<file path="config.mk">
export PLATFORM = ihp-sg13g2
export DESIGN_NAME = tri_scom_req_issue
export DESIGN_NICKNAME = d
export VERILOG_FILES = /design/src/rtl/tri_scom_req_issue.sv
export SDC_FILE = /design/constraint.sdc
export NUM_CORES = 1
export LEC_CHECK = 0
export BUFFER_PORTS_ARGS = -buffer_cell sg13g2_buf_2
export CELL_PAD_IN_SITES_DETAIL_PLACEMENT = 0
export CELL_PAD_IN_SITES_GLOBAL_PLACEMENT = 1
export CORE_ASPECT_RATIO = 1.4
export CORE_MARGIN = 20
export CORE_UTILIZATION = 40
export DETAILED_ROUTE_END_ITERATION = 16
export PLACE_DENSITY_LB_ADDON = 0.1
export SLEW_MARGIN = 40
export SYNTH_ARGS = -nofsm -noshare
export SYNTH_HDL_FRONTEND = slang
export SYNTH_SLANG_ARGS = --single-unit
</file>
<file path="constraint.sdc">
create_clock -name clk -period 6.33 [get_ports clk]
set_clock_uncertainty 0.2 [all_clocks]
set_input_delay 0 -clock clk [delete_from_list [all_inputs] [get_ports clk]]
set_output_delay 0 -clock clk [all_outputs]
set_load 0.02 [all_outputs]
</file>
<file path="src/rtl/tri_scom_req_issue.sv">
// tri_scom_req_issue: one-at-a-time SCOM request initiator with ack timeout
module tri_scom_req_issue #(
  parameter int SATID_NOBITS   = 5,
  parameter int DATA_SIZE      = 64,
  parameter int TIMEOUT_CYCLES = 64
) (
  input  logic                      clk,
  input  logic                      rst,
  input  logic                      host_req_val,
  output logic                      host_req_rdy,
  input  logic [SATID_NOBITS-1:0]   host_satid,
  input  logic [10-SATID_NOBITS:0]  host_addr,
  input  logic                      host_r_nw,
  input  logic [DATA_SIZE-1:0]      host_wdata,
  output logic                      sc_req,
  output logic [SATID_NOBITS-1:0]   sc_satid,
  output logic [10-SATID_NOBITS:0]  sc_addr,
  output logic                      sc_r_nw,
  output logic [DATA_SIZE-1:0]      sc_wdata,
  input  logic                      sc_ack,
  input  logic                      sc_ack_addr_nvld,
  input  logic                      sc_ack_acc_nvld,
  input  logic [DATA_SIZE-1:0]      sc_rdata,
  output logic                      rsp_val,
  output logic [DATA_SIZE-1:0]      rsp_rdata,
  output logic [2:0]                rsp_status,
  output logic                      stray_ack
);
  localparam int CW = $clog2(TIMEOUT_CYCLES);
  typedef enum logic [1:0] {IDLE, REQ, WAIT, RSP} state_t;
  state_t state;
  logic [CW-1:0] cnt;
  logic data_ok, busy, term;
  assign host_req_rdy = state == IDLE;
  assign busy = state == REQ || state == WAIT;
  assign term = state == WAIT && cnt == CW'(TIMEOUT_CYCLES - 1);
  // read data only passes through on a clean read ack
  assign data_ok = sc_r_nw & ~sc_ack_addr_nvld & ~sc_ack_acc_nvld;
  always_ff @(posedge clk or posedge rst) begin
    if (rst) begin
      state      <= IDLE;
      cnt        <= '0;
      sc_req     <= 1'b0;
      sc_satid   <= '0;
      sc_addr    <= '0;
      sc_r_nw    <= 1'b0;
      sc_wdata   <= '0;
      rsp_val    <= 1'b0;
      rsp_rdata  <= '0;
      rsp_status <= '0;
      stray_ack  <= 1'b0;
    end else begin
      sc_req  <= 1'b0;
      rsp_val <= 1'b0;
      if (sc_ack && !busy) stray_ack <= 1'b1;
      if (busy) cnt <= state == REQ ? '0 : cnt + 1'b1;
      case (state)
        IDLE: if (host_req_val) begin
          sc_satid <= host_satid;
          sc_addr  <= host_addr;
          sc_r_nw  <= host_r_nw;
          sc_wdata <= host_wdata;
          sc_req   <= 1'b1;
          state    <= REQ;
        end
        REQ, WAIT: begin
          if (sc_ack || term) begin
            state      <= RSP;
            rsp_val    <= 1'b1;
            rsp_rdata  <= sc_ack && data_ok ? sc_rdata : '0;
            rsp_status <= sc_ack ? {1'b0, sc_ack_acc_nvld & ~sc_ack_addr_nvld, sc_ack_addr_nvld} : 3'b100;
          end else state <= WAIT;
        end
        default: state <= IDLE;
      endcase
    end
  end
endmodule
</file>
==> results of run 1 <==
[critical path: stages, from the launching register on]
cell	delay, ns
dfrbpq_1	0.25
xor2_1	0.15
and2_2	0.14
nor2_2	0.17
buf_1	0.22
buf_1	0.21
buf_1	0.23
buf_1	0.25
mux2_1	0.21
[how the worst max path moves through the flow]
| stage | to | slack (ns) | depth (start not counted) | from |
|---|---|---|---|---|
| global route | rsp_rdata[56]$_DFFE_PP0P_ | 3.95 | 8 | state[1]$_DFFE_PP0P_ |
| CTS | rsp_rdata[19]$_DFFE_PP0P_ | 4.13 | 8 | state[1]$_DFFE_PP0P_ |
| detailed placement | rsp_rdata[19]$_DFFE_PP0P_ | 4.14 | 8 | state[0]$_DFFE_PP0P_ |
| finish | rsp_rdata[19]$_DFFE_PP0P_ | 4.17 | 8 | state[1]$_DFFE_PP0P_ |
| global placement | rsp_rdata[61]$_DFFE_PP0P_ | 4.24 | 8 | state[0]$_DFFE_PP0P_ |
| floorplan | cnt[0]$_DFFE_PP0P_ | 3.30 | 1 | rst |
[registers in the layout, indices dropped and copies added (netlist names)]
register / cells
cnt: 6
rsp_rdata: 64
rsp_status: 3
rsp_val: 1
sc_addr: 6
sc_r_nw: 1
sc_req: 1
sc_satid: 5
sc_wdata: 64
state: 2
stray_ack: 1
[final cells by class]
type,count,area [um2],area share
sequential,154,7544,0.3882
clock inverter,6,32.66,0.001681
clock buffer,49,1504,0.07740
inverter,11,59.88,0.003081
timing repair buffer,572,6713,0.3455
multi-input combinational,249,3578,0.1841
[power by group]
group	internal (mW)	switching, mW	total, mW
clock	0.751	0.329	1.08
sequential	1.78	0.129	1.91
combinational	0.596	0.515	1.11
[through the flow]
| stage | setup slack [ns] | cells |
|---|---|---|
| after CTS | 4.133 | 981 |
| after global routing | 3.945 | 1041 |
| final | 4.175 | 1041 |
| after detailed placement | 4.142 | 762 |
| after global placement | 4.242 | 762 |
| after floorplan | 3.299 | 442 |
[routing by layer]
layer | part of all wire | vias up
Metal5 | 0 | -
Metal4 | 0.0087 | 0
Metal2 | 0.53 | 2504
Metal1 | - | 2831
Metal3 | 0.47 | 50
[layout by cell type (no fill, tap or decap), drive strengths merged]
| master | n |
|---|---|
| buf | 397 |
| dlygate4sd3 | 224 |
| dfrbpq | 154 |
| mux2 | 142 |
| and2 | 67 |
| inv | 17 |
| o21ai | 8 |
| nand3 | 6 |
| nand2 | 4 |
| nor2 | 4 |
| a21oi | 3 |
| nand2b | 3 |
| xnor2 | 2 |
| nor2b | 2 |
| nor3 | 2 |
| nor4 | 2 |
| xor2 | 1 |
| nand4 | 1 |
| or3 | 1 |
| a21o | 1 |
[what timing repair did]
item,in CTS,in global routing
setup buffers,0,0
hold endpoints to repair,159,66
hold buffers,164,60
resized for setup,0,0
[kinds of logic (layout without fill, tap and decap cells)]
kind of cell	after synthesis	in the layout	share of synthesized area
simple gates	92	92	0.07295
buf+inv	39	638	0.04039
compound gates	12	12	0.009706
flops	154	154	0.6509
mux	142	142	0.2223
xor+xnor	3	3	0.003757
==> flow_summary.json, run 1 <==
{
  "place_area_um2": 14240,
  "fmax_ghz": 0.4639,
  "die_x_um": 183.9,
  "wl_metal4_um": 277,
  "rsz0062_at_grt": "no",
  "ys_seq_elements": 154,
  "start_util": 0.4109,
  "die_y_um": 241.4,
  "tap_cells": 0,
  "clk-insertion-delay-late_ns": 0.37,
  "worstPathMaxFanout": 8,
  "root_buffer": "buf_8",
  "syn2layout_area_growth_pct": 67.66,
  "clkTransAtPathRegs_ns": 0.03,
  "min_period_ns": 2.155,
  "insertedDiodeCount": 0,
  "synth_top_cell_area_share": 0.6509,
  "grt_antenna_before_repair": 0,
  "maxCapViolations": 0,
  "powerDensity_nw_per_um2": 211.0,
  "hold_viol": 0,
  "cts_tree": "built",
  "wl_metal3_mm": 14.84,
  "reg2reg_slack_ns": 4.17,
  "end_kind": "register",
  "setup_viol": 0,
  "htree_levels": 5,
  "drc": 0,
  "min_to": "rsp_rdata[2]$_DFFE_PP0P_",
  "layout.nets": 1183,
  "grtUsagemetal4": 0,
  "clock_path_buffers": 3,
  "max_slew_margin": 0.7645,
  "worst-endpoint-arrival_ns": 2.20,
  "via_per_inst": 5.173,
  "synth_top_flop_cell": "dfrbpq_1",
  "min_path_type": "in2reg",
  "yosys-top-cells-count": "dfrbpq_1 (154), mux2_1 (142), and2_1 (66), buf_1 (14), inv_1 (11)",
  "synth_top_area_cell": "dfrbpq_1",
  "busiest_layer": "Metal2",
  "grt_pass1_wl_mm": 45.61,
  "port_buffers": 292,
  "r2r-start": "state[1]$_DFFE_PP0P_",
  "hpwl_mm": 21.64,
  "utilization": 0.6888,
  "use_metal3": 0.1501,
  "use_metal2": 0.2285,
  "critPathKind": "reg2reg",
  "total_power_mw": 4.099,
  "holdCritStartpoint": "sc_rdata[2]",
  "worst_slew_pin_slew_ns": 0.5905,
  "finalCritPeriodShare": 0.3405,
  "violations": "max-fanout violations",
  "r2r-end": "rsp_rdata[19]$_DFFE_PP0P_",
  "reg2reg_depth": 8,
  "yosys.cell_count.top_type": "dfrbpq_1",
  "fill_cells": 1130,
  "synth_nets": 588,
  "drtIter0Drc": 211,
  "setup_tns_ns": 0,
  "cts_sinks": 154,
  "rows": 52,
  "die_area_um2": 44390,
  "yosysUniqueCellTypes": 26,
  "worstPathRequired_ns": 6.37,
  "drv_fanout": 1,
  "drive_above_1_share": 0.3305,
  "status": "complete, but fails checks",
  "routed_wl_mm": 31.90,
  "boundaryPins": 293,
  "min_path_cells": 4,
  "track_usage": 0.09251,
  "seq_area_frac_synth": 0.6509,
  "ant_nets": 0,
  "drt-metal2-wl_mm": 16.78,
  "start_kind": "register",
  "drv_slew": 0,
  "syn-mean-instance-area_um2": 26.22,
  "synth.area.top_cells": "dfrbpq_1 (65%), mux2_1 (22%), and2_1 (5.2%)",
  "vias": 5385,
  "syn_inst": 442,
  "ys_warn_count": 1,
  "finalInstanceArea_um2": 19430,
  "cellLeakagePower_nw": 779.2,
  "wl_per_cell_um": 30.64,
  "dr.pass1.iters": 4,
  "syn_area_um2": 11590,
  "core_region_area_um2": 28210,
  "grt_overflow": 0,
  "hold_ws_ns": 0.06838,
  "grt_pass1_vias": 5879,
  "tritoncts.num_buffers": 49,
  "grt_max_degree": 17,
  "place_congestion": 0.6046,
  "ir_drop_mv": 2.583
}
Power figures use the tool's default switching activity.
==> run 2, diff against run 1 <==
- CORE_UTILIZATION: 40 -> 36
- clock period: 6.33 -> 1.8 ns (I/O delays scaled with it)
==> run 2 against run 1 <==
Effect of this change:
- the flow still finishes with violations (max-fanout violations)
- global-route usage shrank 0.66 points
- maximum frequency grew 31%
- clock power grew to 3.5 times the previous value
- largest power group unchanged
- final cell count grew 1.7%
- setup slack lost 4.0 ns
- first-iteration DRC count grew 19%
- count of clock-buffer cells in the layout is the same
- largest cell class unchanged
- worst hold slack lost 0.058 ns
- die area grew 8.9%
- register-to-register slack lost 4.0 ns
- cell area grew 1.1%
- highest routed layer unchanged
==> flow_summary.json, run 2 (synthesized netlist as in run 1, its figures left out) <==
{
  "worst_slew_pin_slew_ns": 0.2460,
  "end_kind": "register",
  "hold_ws_ns": 0.01069,
  "tap_cells": 0,
  "rows": 55,
  "die_y_um": 252.3,
  "maxCapViolations": 0,
  "min_to": "sc_wdata[25]$_DFFE_PP0P_",
  "multiInputGateArea_um2": 3582,
  "routed_wl_mm": 33.58,
  "setup_viol": 0,
  "boundaryPins": 293,
  "power_frac_seq": 0.460,
  "clk-insertion-delay-late_ns": 0.37,
  "layout_common_cells": "buf_2 (299), dlygate4sd3_1 (229), dfrbpq_1 (154)",
  "grt_overflow": 0,
  "cellLeakagePower_nw": 960.3,
  "reg2reg_slack_ns": 0.15,
  "reg2reg_depth": 7,
  "port_buffers": 292,
  "largestRegisters": "rsp_rdata: 64 flops, sc_wdata: 64 flops",
  "grt_pass1_vias": 5818,
  "drive_above_1_share": 0.3352,
  "cts_sinks": 154,
  "fill_cells": 1428,
  "holdCritStartpoint": "host_wdata[25]",
  "hpwl_mm": 22.63,
  "tritoncts.num_buffers": 49,
  "die_area_um2": 48350,
  "status": "complete, but fails checks",
  "core_region_area_um2": 31430,
  "insertedDiodeCount": 0,
  "drv_slew": 0,
  "hold_viol": 0,
  "dr.pass1.iters": 5,
  "critPathKind": "reg2reg",
  "drv_fanout": 1,
  "cts_setup_buffers": 0,
  "drc": 0,
  "min_path_cells": 3,
  "min_path_type": "in2reg",
  "via_per_inst": 5.164,
  "clock_path_buffers": 3,
  "total_power_mw": 14.53,
  "ff_latch_area_um2": 7544,
  "rsz0062_at_grt": "no",
  "violations": "max-fanout violations",
  "finalCritPeriodShare": 0.9151,
  "min_period_ns": 1.647,
  "die_x_um": 191.6,
  "clkTransAtPathRegs_ns": 0.03,
  "place_congestion": 0.5957,
  "r2r-end": "sc_satid[2]$_DFFE_PP0P_",
  "cts_tree": "built",
  "combPwrFrac": 0.278,
  "worstPathRequired_ns": 1.85,
  "worst-endpoint-arrival_ns": 1.69,
  "sw_frac_of_total": 0.2367,
  "htree_levels": 5,
  "r2r-start": "state[0]$_DFFE_PP0P_",
  "utilization": 0.6251,
  "worstPathMaxFanout": 7,
  "final_common_cell": "buf_2",
  "intPower_mw": 11.09,
  "root_buffer": "buf_8",
  "syn2layout_area_growth_pct": 69.54,
  "grt_max_degree": 17,
  "fmax_ghz": 0.6071,
  "layout.nets": 1201,
  "max_slew_margin": 0.9019,
  "grt_antenna_before_repair": 0,
  "p_clk_frac": 0.262,
  "start_util": 0.3687,
  "start_kind": "register",
  "vias": 5469,
  "grt_pass1_wl_mm": 46.13,
  "track_usage": 0.08592,
  "ir_drop_mv": 9.167,
  "p_switching_mw": 3.440,
  "setup_tns_ns": 0,
  "wl_per_cell_um": 31.71,
  "ant_nets": 0,
  "powerDensity_nw_per_um2": 739.6,
  "drtIter0Drc": 251
}
==> run 2: per-stage QoR <==
| stage | cell area [um2] | cells | setup WS (ns) |
|---|---|---|---|
| 3_5_place_dp | 14370 | 775 | 0.2180 |
| 4_1_cts | 18630 | 997 | 0.08153 |
| 6_report | 19650 | 1059 | 0.1528 |
| 2_1_floorplan | 11590 | 442 | 0.05450 |
| 3_3_place_gp | 14370 | 775 | 0.2652 |
| 5_1_grt | 19650 | 1059 | 0.03001 |
==> run 2: final cells by class <==
| cell class | instances | share of cell area |
|---|---|---|
| repair buffers | 590 | 0.3524 |
| clock buffers | 49 | 0.07655 |
| clock inverters | 6 | 0.001662 |
| multi-input cells | 249 | 0.1823 |
| inverters | 11 | 0.003139 |
| flip-flops and latches | 154 | 0.3839 |
==> run 2: worst max-delay path by stage <==
stage,startpoint,endpoint,slack [ns],cells past startpoint
floorplan,rst,cnt[0]$_DFFE_PP0P_,0.05,1
global placement,state[1]$_DFFE_PP0P_,rsp_rdata[20]$_DFFE_PP0P_,0.27,6
detailed placement,state[1]$_DFFE_PP0P_,rsp_rdata[48]$_DFFE_PP0P_,0.22,6
CTS,state[0]$_DFFE_PP0P_,sc_satid[2]$_DFFE_PP0P_,0.08,7
global route,state[0]$_DFFE_PP0P_,sc_addr[5]$_DFFE_PP0P_,0.03,7
finish,state[0]$_DFFE_PP0P_,sc_satid[2]$_DFFE_PP0P_,0.15,7
==> run 2: critical path: stages (launching register included) <==
cell           delay (ns)
dfrbpq_1             0.18
buf_1                0.13
nor2_1               0.13
nand2_2              0.14
buf_8                0.12
buf_1                0.11
mux2_1               0.14
dlygate4sd3_1        0.38
==> run 2: metal layers <==
metal / global-route usage / wire length (um) / vias to the layer above
Metal5: 0 / 0 / -
Metal1: - / - / 2872
Metal2: 0.2172 / 18360 / 2518
Metal3: 0.1340 / 14410 / 79
Metal4: 0.0007239 / 816 / 0
==> run 2: power groups by stage <==
stage	Sequential (mW)	Combinational [mW]	Clock [mW]
final	6.69	4.04	3.80
after global routing	6.79	4.28	4.02
after CTS	6.67	3.91	3.85
after detailed placement	6.69	3.53	0
after global placement	6.67	3.51	0
after floorplan	7.24	1.76	0
==> run 2: what timing repair did <==
| item | in CTS | in global routing |
|---|---|---|
| endpoints found under the setup margin | 0 | 4 |
| hold buffers | 167 | 62 |
| hold endpoints to repair | 170 | 81 |
| resized for setup | 0 | 1 |
==> run 3, diff against run 2 <==
- CORE_UTILIZATION: 36 -> 40
- SLEW_MARGIN: 40 -> default
- clock period: 1.8 -> 1.7 ns (I/O delays scaled with it)
==> run 3 against run 2 <==
Effect of this change:
- the flow still finishes with violations (max-fanout violations)
- first-iteration DRC count is 13% lower
- sequential share of layout area increased by 0.12 points
- register-to-register slack about the same
- combinational power increased by 4%
==> flow_summary.json, run 3 (synthesized netlist as in run 1, its figures left out) <==
{
  "status": "complete, but fails checks",
  "violations": "max-fanout violations",
  "grt_max_degree": 17,
  "min_period_ns": 1.560,
  "min_path_type": "in2reg",
  "powerDensity_nw_per_um2": 782.6,
  "tap_cells": 0,
  "start_util": 0.4109,
  "cts_sinks": 154,
  "rsz0062_at_grt": "no",
  "layout_common_cells": "buf_2 (299), dlygate4sd3_1 (228), dfrbpq_1 (154)",
  "root_buffer": "buf_8",
  "insertedDiodeCount": 0,
  "htree_levels": 5,
  "port_buffers": 292,
  "final_common_cell": "buf_2",
  "cts_resized": 0,
  "hold_viol": 0,
  "track_usage": 0.09178,
  "maxCapViolations": 0,
  "dp.cells": 770,
  "fmax_ghz": 0.6409,
  "place_congestion": 0.6161,
  "worst_slew_pin_slew_ns": 0.2786,
  "max_slew_margin": 0.8889,
  "finalInstanceArea_um2": 19590,
  "drv_fanout": 1,
  "via_per_inst": 5.181,
  "drtIter0Drc": 218,
  "finalCritPeriodShare": 0.9178,
  "drive_above_1_share": 0.3352,
  "tritoncts.num_buffers": 49,
  "grt_overflow": 0,
  "critPathKind": "reg2reg",
  "worstPathRequired_ns": 1.74,
  "grt_pass1_vias": 5796,
  "dr.pass1.iters": 4,
  "fin_cells": 1053,
  "cellLeakagePower_nw": 767.5,
  "end_kind": "register",
  "total_power_mw": 15.33,
  "fill_cells": 1157,
  "clk-insertion-delay-late_ns": 0.36,
  "utilization": 0.6944,
  "worstPathMaxFanout": 7,
  "wl_per_cell_um": 30.41,
  "cts_tree": "built",
  "drc": 0,
  "largestRegisters": "rsp_rdata: 64 flops, sc_wdata: 64 flops",
  "die_y_um": 241.4,
  "clkTransAtPathRegs_ns": 0.03,
  "hold_ws_ns": 0.01830,
  "die_x_um": 183.9,
  "setup_viol": 0,
  "die_area_um2": 44390,
  "core_region_area_um2": 28210,
  "worst-endpoint-arrival_ns": 1.60,
  "setup_tns_ns": 0,
  "vias": 5456,
  "layout_setup_ws_ns": 0.1397,
  "drv_slew": 0,
  "grt_antenna_before_repair": 0,
  "syn2layout_area_growth_pct": 69.02,
  "clock_path_buffers": 3,
  "cts_setup_buffers": 0,
  "grt_pass1_wl_mm": 44.88,
  "pre_cts_slack_ns": 0.1784,
  "ir_drop_mv": 7.410,
  "start_kind": "register",
  "routed_wl_mm": 32.02,
  "boundaryPins": 293,
  "ant_nets": 0,
  "rows": 52,
  "place_area_um2": 14330,
  "hpwl_mm": 22.19,
  "layout.nets": 1195
}
-- run 3: cell types whose count changed in the layout (fill, tap and decap cells not counted), sizes merged --
cell and change:
buf -5, dlygate4sd3 -1
-- run 3: layout make-up --
type                            instances  area, um2  area share
Sequential cell                       154       7544      0.3851
Timing Repair Buffer                  584       6866      0.3505
Multi-Input combinational cell        249       3578      0.1826
Clock buffer                           49       1504     0.07678
Inverter                               11      65.32    0.003334
Clock inverter                          6      32.66    0.001667
-- run 3: critical path, stage by stage (launching register included) --
cell,delay (ns)
dfrbpq_1,0.26
nor2_1,0.09
nand2_1,0.08
buf_1,0.21
mux2_1,0.21
dlygate4sd3_1,0.39
-- run 3: worst paths after layout --
kind / from / endpoint / slack (ns) / depth (start not counted)
worst max register to register: state[0]$_DFFE_PP0P_ / sc_wdata[37]$_DFFE_PP0P_ / 0.14 / 5
worst min-delay path: host_wdata[47] / sc_wdata[47]$_DFFE_PP0P_ / 0.02 / 3
worst min register to register: stray_ack$_DFFE_PP0P_ / stray_ack$_DFFE_PP0P_ / 0.09 / 2
min in group asynchronous: rst / stray_ack$_DFFE_PP0P_ / 0.21 / 4
max in group asynchronous: rst / sc_r_nw$_DFFE_PP0P_ / 0.71 / 5
worst max-delay path: state[0]$_DFFE_PP0P_ / sc_wdata[37]$_DFFE_PP0P_ / 0.14 / 5
-- run 3: timing repair --
item / CTS / global route
endpoints found under the hold margin: 175 / 81
hold buffers: 166 / 62
endpoints found under the setup margin: 0 / 0
-- run 3: metal layers --
metal	wire length (um)	GRT usage	up-vias
Metal5	0	0	-
Metal4	737	0	0
Metal3	14640	0.1491	96
Metal2	16650	0.2265	2504
Metal1	-	-	2856
-- run 3: power by group --
| part | internal (mW) | switching, mW | total, mW |
|---|---|---|---|
| Combinational | 2.29 | 1.91 | 4.19 |
| Clock | 2.80 | 1.24 | 4.04 |
| Sequential | 6.62 | 0.481 | 7.10 |
| Total | 11.7 | 3.63 | 15.3 |
